## src/rtl/counter_pkg.sv

```systemverilog
// Shared definitions for the modulo up/down counter family.
// Covers direction encoding, a ceil-log2 helper and digit saturation.
package counter_pkg;

    localparam logic MODE_DOWN = 1'b0;
    localparam logic MODE_UP   = 1'b1;

    function automatic int clog2(input int value);
        int r;
        r = 0;
        while ((1 << r) < value) r++;
        return r;
    endfunction

    // Clamp a loaded digit into the legal 0..modulus-1 range.
    function automatic int sat_digit(input int value, input int modulus);
        return (value > modulus - 1) ? modulus - 1 : value;
    endfunction

endpackage

```

## src/rtl/bcd_digit.sv

```systemverilog
// One modulo-MODULUS digit with clear/load/step and a terminal-count flag.
// The flag feeds the carry/borrow chain of the next digit.
module bcd_digit
    import counter_pkg::*;
#(
    parameter int MODULUS = 10,
    parameter int DW      = 4
) (
    input  logic          clk,
    input  logic          rst_n,
    input  logic          step,
    input  logic          mode,
    input  logic          clear,
    input  logic          load,
    input  logic [DW-1:0] load_d,
    output logic [DW-1:0] q,
    output logic          term
);

    localparam logic [DW-1:0] MAX = DW'(MODULUS - 1);

    logic [DW-1:0] q_d, q_q;

    always_comb begin
        term = (mode == MODE_UP) ? (q_q == MAX) : (q_q == '0);
        q_d  = q_q;
        if (clear)
            q_d = '0;
        else if (load)
            q_d = DW'(sat_digit(int'(load_d), MODULUS));
        else if (step) begin
            if (mode == MODE_UP)
                q_d = term ? '0 : q_q + DW'(1);
            else
                q_d = term ? MAX : q_q - DW'(1);
        end
    end

    always_ff @(posedge clk or negedge rst_n) begin
        if (!rst_n) q_q <= '0;
        else        q_q <= q_d;
    end

    assign q = q_q;

endmodule

```

## src/rtl/bcd_updown_counter.sv

```systemverilog
// Multi-digit modulo-N up/down counter with a registered output stage and
// a whole-counter wrap pulse for cascading.
module bcd_updown_counter
    import counter_pkg::*;
#(
    parameter int DIGITS  = 4,
    parameter int MODULUS = 10,
    parameter int DW      = 4
) (
    input  logic                 clk,
    input  logic                 rst_n,
    input  logic                 en,
    input  logic                 mode,
    input  logic                 clear,
    input  logic                 load,
    input  logic [DIGITS*DW-1:0] load_val,
    output logic [DIGITS*DW-1:0] number,
    output logic                 zero,
    output logic                 wrap
);

    if (DIGITS < 1 || DIGITS > 8) begin : g_bad_digits
        $fatal(1, "bcd_updown_counter: DIGITS out of range");
    end
    if (MODULUS < 2 || MODULUS > 16) begin : g_bad_modulus
        $fatal(1, "bcd_updown_counter: MODULUS out of range");
    end
    if (clog2(MODULUS) > DW) begin : g_bad_dw
        $fatal(1, "bcd_updown_counter: DW too narrow for MODULUS");
    end

    logic [DIGITS-1:0][DW-1:0] state;
    logic [DIGITS-1:0]         term, step;
    logic                      wrap_int_d, wrap_int_q;
    logic [DIGITS*DW-1:0]      number_d, number_q;
    logic                      zero_d, zero_q, wrap_q;

    // A digit steps only when every lower digit sits at its terminal value.
    always_comb begin
        logic acc;
        acc = 1'b1;
        for (int k = 0; k < DIGITS; k++) begin
            step[k] = en & acc;
            acc     = acc & term[k];
        end
        wrap_int_d = en & acc & ~clear & ~load;
    end

    for (genvar k = 0; k < DIGITS; k++) begin : g_digit
        bcd_digit #(.MODULUS(MODULUS), .DW(DW)) u_digit (
            .clk    (clk),
            .rst_n  (rst_n),
            .step   (step[k]),
            .mode   (mode),
            .clear  (clear),
            .load   (load),
            .load_d (load_val[k*DW +: DW]),
            .q      (state[k]),
            .term   (term[k])
        );
    end

    always_comb begin
        number_d = state;
        zero_d   = (state == '0);
    end

    always_ff @(posedge clk or negedge rst_n) begin
        if (!rst_n) begin
            wrap_int_q <= 1'b0;
            number_q   <= '0;
            zero_q     <= 1'b0;
            wrap_q     <= 1'b0;
        end else begin
            wrap_int_q <= wrap_int_d;
            number_q   <= number_d;
            zero_q     <= zero_d;
            wrap_q     <= wrap_int_q;
        end
    end

    assign number = number_q;
    assign zero   = zero_q;
    assign wrap   = wrap_q;

endmodule
```

## config.mk

```make
export PLATFORM = ihp-sg13g2
export DESIGN_NAME = bcd_updown_counter
export DESIGN_NICKNAME = d
export VERILOG_FILES = /design/src/rtl/counter_pkg.sv /design/src/rtl/bcd_digit.sv /design/src/rtl/bcd_updown_counter.sv
export SDC_FILE = /design/constraint.sdc
export NUM_CORES = 1
export LEC_CHECK = 0
export BUFFER_PORTS_ARGS = -buffer_cell sg13g2_buf_1
export CAP_MARGIN = 10
export CORE_ASPECT_RATIO = 1.25
export CORE_MARGIN = 20
export CORE_UTILIZATION = 61
export CTS_CLUSTER_SIZE = 5
export DETAILED_ROUTE_END_ITERATION = 7
export PLACE_DENSITY = 0.95
export SYNTH_ARGS = -nofsm -noshare
export SYNTH_HDL_FRONTEND = slang
export SYNTH_SLANG_ARGS = --single-unit
```

## constraint.sdc

```tcl
create_clock -name clk -period 2 [get_ports clk]
set_input_delay 0.2 -clock clk [delete_from_list [all_inputs] [get_ports clk]]
set_output_delay 0.2 -clock clk [all_outputs]
set_load 0.005 [all_outputs]
```

==> reports/summary.txt, run 1 <==
max-fanout violation count - 0
gpl congestion - 0.4898
Resized cells post-CTS - 0
Pwr per Cell Area - 367.9 nW/um^2
Syn Nets - 270
commonest non-fill, non-tap cell in the layout - buf_1
total gr overflow - 0
status - completed
Crit path required time - 2.11 ns
largest fanout on the critical path - 8
Post-DRT Antenna Nets - 0
worst reg2reg path startpoint - g_digit[1].u_digit.q[3]$_DFFE_PN0P_
Initial Util - 65.71%
first-pass GRT wire length - 12.01 mm
most frequent cells in the layout - buf_1 (68), dfrbpq_1 (35), nor2_1 (28)
Worst Hold Path EP - g_digit[3].u_digit.q[0]$_DFFE_PN0P_
Slew @ Worst Pin - 0.4015 ns
Final setup violation count - 0
vias in the first global route - 1,896
RSZ-0062 raised after global routing - false
setup ws final - 0.6171 ns
chip height - 128.9 um
clk root buf - buf_4
worst skew pair latency - 0.22 ns
Yosys top cell area share - 44.47%
Worst Reg-to-Reg Cells - 5
post-synthesis instance total - 248
Layout Nets - 329
setup slack, reg-to-reg - 0.62 ns
initial DRC count - 220
initial antenna violation count - 0
Ant. Diodes - 0
CTS Buffer Depth - 2
Pre-antenna DRT Iters - 4
HP Class - input port to register
flops & latches, synth - 35
# clock sinks - 35
top post-synthesis cells by area - dfrbpq_1 (44%), o21ai_1 (5.6%), nor2_1 (5.3%), a221oi_1 (3.8%), xnor2_1 (3.8%)
CTS buffer count - 9
setup bufs post-CTS - 0
Post-CTS Hold Fix Bufs - 0
switching share of power - 20.12%
slew margin rel. - 83.99%
worst vdd ir - 4.719 mV
R2R Path End - g_digit[3].u_digit.q[2]$_DFFE_PN0P_
max-slew violation count - 0
Yosys cell types - 31
final hold viol count - 0
share of cells above drive strength 1 - 3.871%
Total GRT Usage - 7.698%
Port Buffers - 39
Syn-to-layout area delta - 11.53%
tap cells - 0
Worst EP arrival - 1.49 ns
IO Pins - 40
Leakage Power - 119.5 nW
die area - 14,320 sq um
setup_tns - 0 ns
Final HPWL DP - 5.994 mm
vias per cell - 6.561
H-tree depth - 3
Main synth FF type - dfrbpq_1
Worst Min Path Start - clear
DRC viols - 0
FP Rows - 22
Final Power - 1.582 mW
fmax - 723.1 MHz
final wirelength - 7.545 mm
total internal power - 1.264 mW
Tmin final - 1.383 ns
WL/cell - 24.34 um
Syn Area/Cell - 15.55 sq um
crit path kind - register to register
Chip Width - 111.1 um
via count - 2,034
Startpoint Class - register
yosys warns - 1
core area - 5868 sq um
Reg power frac - 64.8%
Clk network pwr share - 21.2%
Comb power frac - 14.0%
Setup Skew - 0.005748 ns
Synth area leader - dfrbpq_1
max cap viols - 0
crit share post-route - 69.15%
CP endpoint kind - register
hold path cells - 2
largest net degree at the start of global routing - 9
Reg clk slew, reported paths - 0.04 ns
Psw - 318.3 uW
netlist area before placement - 3856 sq um
dpl ws - 0.4564 ns
CTS tree - built
Seq/Total Area, Yosys - 44.47%
## critical path, cell delays in order (launching register included)
cell and delay, ns:
dfrbpq_1 0.28, and2_1 0.13, a22oi_1 0.13, nor4_2 0.37, mux2_1 0.24, a21o_1 0.12
## cell type report
| type | count | area [sq um] |
|---|---|---|
| fillers | 278 | 1568 |
| multi-input cells | 178 | 1853 |
| flip-flops and latches | 35 | 1715 |
| clock inverters | 5 | 27.22 |
| repair buffers | 68 | 493.5 |
| inverters | 15 | 81.65 |
| clock buffers | 9 | 130.6 |
## metal layers
layer / GRT usage, % / up-vias / wire length [um]
Metal4: 0 / 0 / 409
Metal3: 9.864 / 88 / 2958
Metal5: 0 / - / 0
Metal2: 22.88 / 915 / 4177
Metal1: - / 1031 / -
## power by group through the flow
stage	Combinational (mW)	Sequential (mW)	Clock, mW
6_report	0.222	1.02	0.336
5_1_grt	0.244	1.03	0.368
4_1_cts	0.220	1.02	0.340
3_5_place_dp	0.219	1.03	0
3_3_place_gp	0.210	1.03	0
2_1_floorplan	0.159	1.03	0
## cell families (layout without fill, tap and decap cells)
family                 Yosys count  in the layout  synth area share (%)
AO/OA/AOI/OAI                   63             63                 17.26
multiplexers                     6              6                 2.824
AND/OR/NAND/NOR                 98             98                 23.81
XOR/XNOR                        11             11                 4.141
flip-flops                      35             35                 44.47
buffers and inverters           35             97                 7.483
## flip-flops by register name (all words and copies together) (netlist names)
signal	cells
number	16
wrap	1
wrap_int_q	1
zero	1
g_digit.u_digit.q	16
## synth_stat cells, types with 6 or more instances
| master | n |
|---|---|
| a21o_1 | 6 |
| a21oi_1 | 15 |
| a221oi_1 | 10 |
| a22oi_1 | 7 |
| and2_1 | 6 |
| buf_1 | 13 |
| dfrbpq_1 | 35 |
| inv_1 | 15 |
| mux2_1 | 6 |
| nand2_1 | 7 |
| nand3_1 | 6 |
| nor2_1 | 28 |
| nor2b_1 | 8 |
| nor3_1 | 14 |
| nor4_1 | 9 |
| o21ai_1 | 24 |
| xnor2_1 | 10 |
## worst max path at each step
| stage | from | slack, ns | to | depth (start not counted) |
|---|---|---|---|---|
| 6_report | g_digit[1].u_digit.q[3]$_DFFE_PN0P_ | 0.62 | g_digit[3].u_digit.q[2]$_DFFE_PN0P_ | 5 |
| 5_1_grt | g_digit[2].u_digit.q[1]$_DFFE_PN0P_ | 0.52 | g_digit[3].u_digit.q[2]$_DFFE_PN0P_ | 5 |
| 4_1_cts | g_digit[1].u_digit.q[3]$_DFFE_PN0P_ | 0.64 | g_digit[3].u_digit.q[2]$_DFFE_PN0P_ | 5 |
| 3_5_place_dp | mode | 0.46 | g_digit[3].u_digit.q[2]$_DFFE_PN0P_ | 7 |
| 3_3_place_gp | mode | 0.52 | g_digit[3].u_digit.q[2]$_DFFE_PN0P_ | 7 |
| 2_1_floorplan | g_digit[1].u_digit.q[0]$_DFFE_PN0P_ | 0.84 | g_digit[3].u_digit.q[2]$_DFFE_PN0P_ | 6 |
## stage by stage
step	utilization, %	hold WS, ns	cells	cell area (sq um)
after global placement	70.59	0.1843	296	4142
after CTS	73.28	0.1470	310	4300
after floorplan	-	0.1836	248	3856
after detailed placement	70.59	0.1956	296	4142
final	73.28	0.1556	310	4300
after global routing	73.28	0.1565	310	4300
(Power assumes the default switching activity.)
==> run 2, diff against run 1 <==
--- a/config.mk
+++ b/config.mk
@@ -9,10 +9,10 @@
 export CAP_MARGIN = 10
 export CORE_ASPECT_RATIO = 1.25
 export CORE_MARGIN = 20
-export CORE_UTILIZATION = 61
+export CORE_UTILIZATION = 51
 export CTS_CLUSTER_SIZE = 5
 export DETAILED_ROUTE_END_ITERATION = 7
-export PLACE_DENSITY = 0.95
+export PLACE_DENSITY = 0.86
 export SYNTH_ARGS = -nofsm -noshare
 export SYNTH_HDL_FRONTEND = slang
 export SYNTH_SLANG_ARGS = --single-unit
==> constraint.sdc (replaced) <==
create_clock -name clk -period 1.2 [get_ports clk]
set_input_delay 0.12 -clock clk [delete_from_list [all_inputs] [get_ports clk]]
set_output_delay 0.12 -clock clk [all_outputs]
set_load 0.005 [all_outputs]
==> run 2 against run 1 <==
  * Clock-buffer cell count unchanged
  * Hold slack worse by 0.081 ns
  * Worst setup slack got worse by 0.59 ns
  * Core utilization shrank 10 points
  * Critical path depth is 1 higher
  * Critical endpoint is now g_digit[3].u_digit.q[1]$_DFFE_PN0P_
  * Largest cell class unchanged
==> reports/summary.txt, run 2 (synthesis results as in run 1) <==
Syn-to-layout area delta - 19.76%
Max Used Layer - Metal5
Worst EP arrival - 1.28 ns (-0.21 ns)
die area - 16,160 sq um (+13%)
Metal2 Wirelength - 4.627 mm (+11%)
worst skew pair latency - 0.22 ns (about the same)
final wirelength - 8.233 mm (+9.1%)
crit share post-route - 97.94% (+29 points)
multi-input combinational cell area - 1885 sq um (+1.8%)
Crit path required time - 1.30 ns (-0.81 ns)
vias in the first global route - 2,039 (+7.5%)
worst vdd ir - 4.785 mV (+1.4%)
Setup Skew - 0.004855 ns (-0.0008925 ns)
Port Buffers - 39 (unchanged)
Slew @ Worst Pin - 0.2908 ns (-0.1108 ns)
status - completed
Reg clk slew, reported paths - 0.04 ns (about the same)
Chip Width - 117.8 um (+6.0%)
largest fanout on the critical path - 5 (-3)
setup slack, reg-to-reg - 0.02 ns (-0.59 ns)
initial DRC count - 180 (-18%)
Worst Min Path Start - load_val[10]
Initial Util - 52.80% (-13 points)
filler cell count in the final layout - 381 (+37%)
CTS tree - built
largest net degree at the start of global routing - 9 (unchanged)
total gr overflow - 0 (unchanged)
max cap viols - 0 (unchanged)
Final setup violation count - 0 (unchanged)
Final HPWL DP - 6.661 mm (+11%)
tap cells - 0 (unchanged)
CTS Buffer Depth - 2 (unchanged)
CP endpoint kind - register
Seq. cell area - 1722 sq um (+0.42%)
Leakage Power - 190.7 nW (+60%)
slew margin rel. - 88.40% (+4.4 points)
Total GRT Usage - 7.161% (-0.54 points)
DRC viols - 0 (unchanged)
vias per cell - 6.321 (-3.7%)
Post-CTS Hold Fix Bufs - 0 (unchanged)
Tmin final - 1.175 ns (-0.2076 ns)
gpl congestion - 0.4857 (-0.84%)
fmax - 850.9 MHz (+18%)
Post-DRT Antenna Nets - 0 (unchanged)
FP Rows - 25 (+14%)
Pwr per Cell Area - 581.8 nW/um^2 (+58%)
most frequent cells in the layout - buf_1 (91), dfrbpq_1 (31), nor2_1 (27)
Layout Nets - 362 (+10%)
max-fanout violation count - 0 (unchanged)
worst reg2reg path startpoint - g_digit[1].u_digit.q[1]$_DFFE_PN0P_
share of cells above drive strength 1 - 9.329% (+5.5 points)
RSZ-0062 raised after global routing - true
max-slew violation count - 0 (unchanged)
WL Metal4 - 539 um (+32%)
H-tree depth - 3 (unchanged)
Metal3 wire length - 3.063 mm (+3.5%)
clk root buf - buf_4
final hold viol count - 0 (unchanged)
core area - 7303 sq um (+24%)
Pre-antenna DRT Iters - 4 (unchanged)
first-pass GRT wire length - 13.00 mm (+8.2%)
setup_tns - 0 ns (unchanged)
IO Pins - 40 (unchanged)
crit path kind - register to register
WL/cell - 24.00 um (-1.4%)
Critical Path Start - g_digit[1].u_digit.q[1]$_DFFE_PN0P_
HP Class - input port to register
via count - 2,168 (+6.6%)
initial antenna violation count - 0 (unchanged)
dpl ws - -0.04741 ns (-0.5038 ns)
CTS buffer count - 9 (unchanged)
setup ws final - 0.02472 ns (-0.5924 ns)
Startpoint Class - register
Ant. Diodes - 0 (unchanged)
hold_ws - 0.07502 ns (-0.08062 ns)
# clock sinks - 35 (unchanged)
chip height - 137.2 um (+6.5%)
commonest non-fill, non-tap cell in the layout - buf_1
==> run 2: cell types whose count changed in the layout (fill, tap and decap cells not counted), moves of 4 or more <==
cell      previous run  this run
buf_2                0         8
dfrbpq_1            35        31
buf_1               68        91
dfrbpq_2             0         4
==> run 2: cell type report <==
class                      instances  area share [%]
multi-input combinational        178           40.83
inverter                          15           1.768
sequential                        35           37.29
clock inverter                     5          0.5894
clock buffer                       9           2.829
timing repair buffer             101           16.70
==> run 2: through the flow <==
step           power (mW)  utilization [%]  cell area, sq um  std cells
6_report            2.687            63.23              4618        343
2_1_floorplan       1.977                -              3856        248
3_3_place_gp        2.111            60.20              4396        326
4_1_cts             2.683            62.39              4556        340
3_5_place_dp        2.131            60.20              4396        326
5_1_grt             2.792            63.23              4618        343
==> run 2: what timing repair did <==
action / CTS / global route
pin swaps: 0 / 6
setup endpoints to repair: 1 / 7
gates resized for setup: 1 / 10
setup buffers: 0 / 3
==> run 2: path summary, 6_finish.rpt <==
kind                                                  endpoint  cells past startpoint
setup reg to reg           g_digit[3].u_digit.q[1]$_DFFE_PN0P_                      6
hold / removal             g_digit[2].u_digit.q[2]$_DFFE_PN0P_                      3
setup / recovery           g_digit[3].u_digit.q[1]$_DFFE_PN0P_                      6
min in group asynchronous                       wrap$_DFF_PN0_                      1
max in group asynchronous  g_digit[2].u_digit.q[0]$_DFFE_PN0P_                      2
hold reg to reg                                 wrap$_DFF_PN0_                      0
==> run 2: metal layers <==
layer   vias to the layer above  track usage (%)
Metal2                      967            21.52
Metal1                     1101                -
Metal3                       98            8.722
Metal4                        2                0
Metal5                        -                0
==> run 2: report_power, final <==
| group | internal (mW) | total, mW | switching (mW) |
|---|---|---|---|
| Clock | 0.287 | 0.552 | 0.265 |
| Sequential | 1.67 | 1.71 | 0.0318 |
| Combinational | 0.184 | 0.429 | 0.245 |
| Total | 2.14 | 2.69 | 0.542 |
==> run 2: critical path, stage by stage, from the launching register on <==
cell	delay [ns]
dfrbpq_2	0.19
nor4_2	0.16
nand3_1	0.12
nor4_2	0.20
buf_2	0.15
mux2_1	0.18
a21oi_2	0.07
==> run 3, diff against run 2 <==
--- a/config.mk
+++ b/config.mk
@@ -12,6 +12,7 @@
 export CORE_UTILIZATION = 51
 export CTS_CLUSTER_SIZE = 5
 export DETAILED_ROUTE_END_ITERATION = 7
+export MAX_ROUTING_LAYER = Metal4
 export PLACE_DENSITY = 0.86
 export SYNTH_ARGS = -nofsm -noshare
 export SYNTH_HDL_FRONTEND = slang
==> run 3 against run 2 <==
  * Sequential share of layout area unchanged
  * Wire length increased by 0.86%
  * Hold slack lost 0.0027 ns
  * Combinational power is essentially flat
  * Via count grew 1.8%
  * First-iteration DRC count down 14%
  * Maximum frequency grew 0.25%
  * Clock power is 0.7% higher
  * Register-to-register slack is essentially flat
  * Critical path type unchanged
  * Highest routed layer is now Metal4
==> reports/summary.txt, run 3 (synthesis results as in run 1) <==
status - completed
Slew @ Worst Pin - 0.2924 ns (+0.001597 ns)
Worst EP arrival - 1.28 ns (about the same)
first-pass GRT wire length - 13.04 mm (+0.33%)
Startpoint Class - register
CTS tree - built
CTS Buffer Depth - 2 (unchanged)
gpl congestion - 0.6009 (+24%)
Final HPWL DP - 6.661 mm (unchanged)
IO Pins - 40 (unchanged)
chip height - 137.2 um (unchanged)
Ant. Diodes - 0 (unchanged)
CP endpoint kind - register
tap cells - 0 (unchanged)
Tmin final - 1.172 ns (-0.002924 ns)
slew margin rel. - 88.34% (about the same)
Syn-to-layout area delta - 19.76% (unchanged)
max cap viols - 0 (unchanged)
Reg clk slew, reported paths - 0.04 ns (about the same)
Leakage Power - 190.7 nW (unchanged)
Total GRT Usage - 9.970% (+2.8 points)
filler cell count in the final layout - 381 (unchanged)
core area - 7303 sq um (unchanged)
largest fanout on the critical path - 5 (unchanged)
vias per cell - 6.434 (+1.8%)
crit path kind - register to register
Final setup violation count - 0 (unchanged)
total gr overflow - 0 (unchanged)
Crit path required time - 1.31 ns (about the same)
FP Rows - 25 (unchanged)
Port Buffers - 39 (unchanged)
Post-DRT Antenna Nets - 0 (unchanged)
RSZ-0062 raised after global routing - true
Chip Width - 117.8 um (unchanged)
Initial Util - 52.80% (unchanged)
Post-CTS Hold Fix Bufs - 0 (unchanged)
die area - 16,160 sq um (unchanged)
via count - 2,207 (+1.8%)
max-slew violation count - 0 (unchanged)
Pwr per Cell Area - 583.1 nW/um^2 (+0.21%)
commonest non-fill, non-tap cell in the layout - buf_1
crit share post-route - 97.70% (-0.24 points)
worst skew pair latency - 0.23 ns (about the same)
max-fanout violation count - 0 (unchanged)
HP Class - input port to register
hold_ws - 0.07236 ns (-0.002664 ns)
most frequent cells in the layout - buf_1 (91), dfrbpq_1 (31), nor2_1 (27)
share of cells above drive strength 1 - 9.329% (unchanged)
vias in the first global route - 2,044 (+0.25%)
setup_tns - 0 ns (unchanged)
H-tree depth - 3 (unchanged)
clk root buf - buf_4
fmax - 853.0 MHz (+0.25%)
Pre-antenna DRT Iters - 4 (unchanged)
# clock sinks - 35 (unchanged)
final wirelength - 8.304 mm (+0.86%)
final hold viol count - 0 (unchanged)
DRC viols - 0 (unchanged)
CTS buffer count - 9 (unchanged)
Setup Skew - 0.005748 ns (+0.0008931 ns)
initial antenna violation count - 0 (unchanged)
Layout Nets - 362 (unchanged)
worst vdd ir - 4.808 mV (+0.47%)
initial DRC count - 155 (-14%)
largest net degree at the start of global routing - 9 (unchanged)
WL/cell - 24.21 um (+0.86%)
run 3: cell counts in the layout (fill, tap and decap cells not counted):
No cell type changed its count.
run 3: metrics by stage:
step	cells	utilization (%)	cell area (sq um)	power (mW)	setup WS, ns
floorplan	248	-	3856	1.977	0.04005
global placement	326	60.20	4396	2.111	0.03623
detailed placement	326	60.20	4396	2.131	-0.04741
CTS	340	62.39	4556	2.683	0.01771
global route	343	63.23	4618	2.793	-0.007252
finish	343	63.23	4618	2.692	0.02764
run 3: final timing paths:
path                            slack [ns]  cells past startpoint                           startpoint                             endpoint
worst min-delay path                  0.07                      3                         load_val[10]  g_digit[2].u_digit.q[2]$_DFFE_PN0P_
worst min register to register        0.21                      0                 wrap_int_q$_DFF_PN0_                       wrap$_DFF_PN0_
worst max register to register        0.03                      6  g_digit[1].u_digit.q[1]$_DFFE_PN0P_  g_digit[3].u_digit.q[1]$_DFFE_PN0P_
worst max-delay path                  0.03                      6  g_digit[1].u_digit.q[1]$_DFFE_PN0P_  g_digit[3].u_digit.q[1]$_DFFE_PN0P_
min in group asynchronous             0.24                      1                                rst_n                       zero$_DFF_PN0_
max in group asynchronous             0.68                      2                                rst_n  g_digit[2].u_digit.q[0]$_DFFE_PN0P_
run 3: critical path: stages, from the launching register on:
cell and delay [ns]:
dfrbpq_2 0.19, nor4_2 0.17, nand3_1 0.12, nor4_2 0.19
buf_2 0.15, mux2_1 0.18, a21oi_2 0.07
run 3: area by class of cell:
| class | count | area, sq um | area share [%] |
|---|---|---|---|
| clock buffers | 9 | 130.6 | 2.829 |
| clock inverters | 5 | 27.22 | 0.5894 |
| inverters | 15 | 81.65 | 1.768 |
| multi-input cells | 178 | 1885 | 40.83 |
| flip-flops and latches | 35 | 1722 | 37.29 |
| repair buffers | 101 | 771.1 | 16.70 |
run 3: timing repair:
item,in CTS,in global routing
gates resized for setup,1,10
gates cloned,0,0
endpoints found under the setup margin,1,7
setup buffers,0,3
pin swaps,0,6
run 3: routing by layer:
| layer | part of all wire, % | vias up | wire, um | global-route usage (%) |
|---|---|---|---|---|
| Metal1 | - | 1100 | - | - |
| Metal2 | 57 | 990 | 4718 | 21.63 |
| Metal3 | 36 | 117 | 3030 | 8.678 |
| Metal4 | 6.7 | 0 | 556 | 0 |
| Metal5 | 0 | - | 0 | - |
run 3: power by group:
part / switching, mW / internal [mW]
registers: 0.0317 / 1.67
logic: 0.246 / 0.184
clock network: 0.270 / 0.287
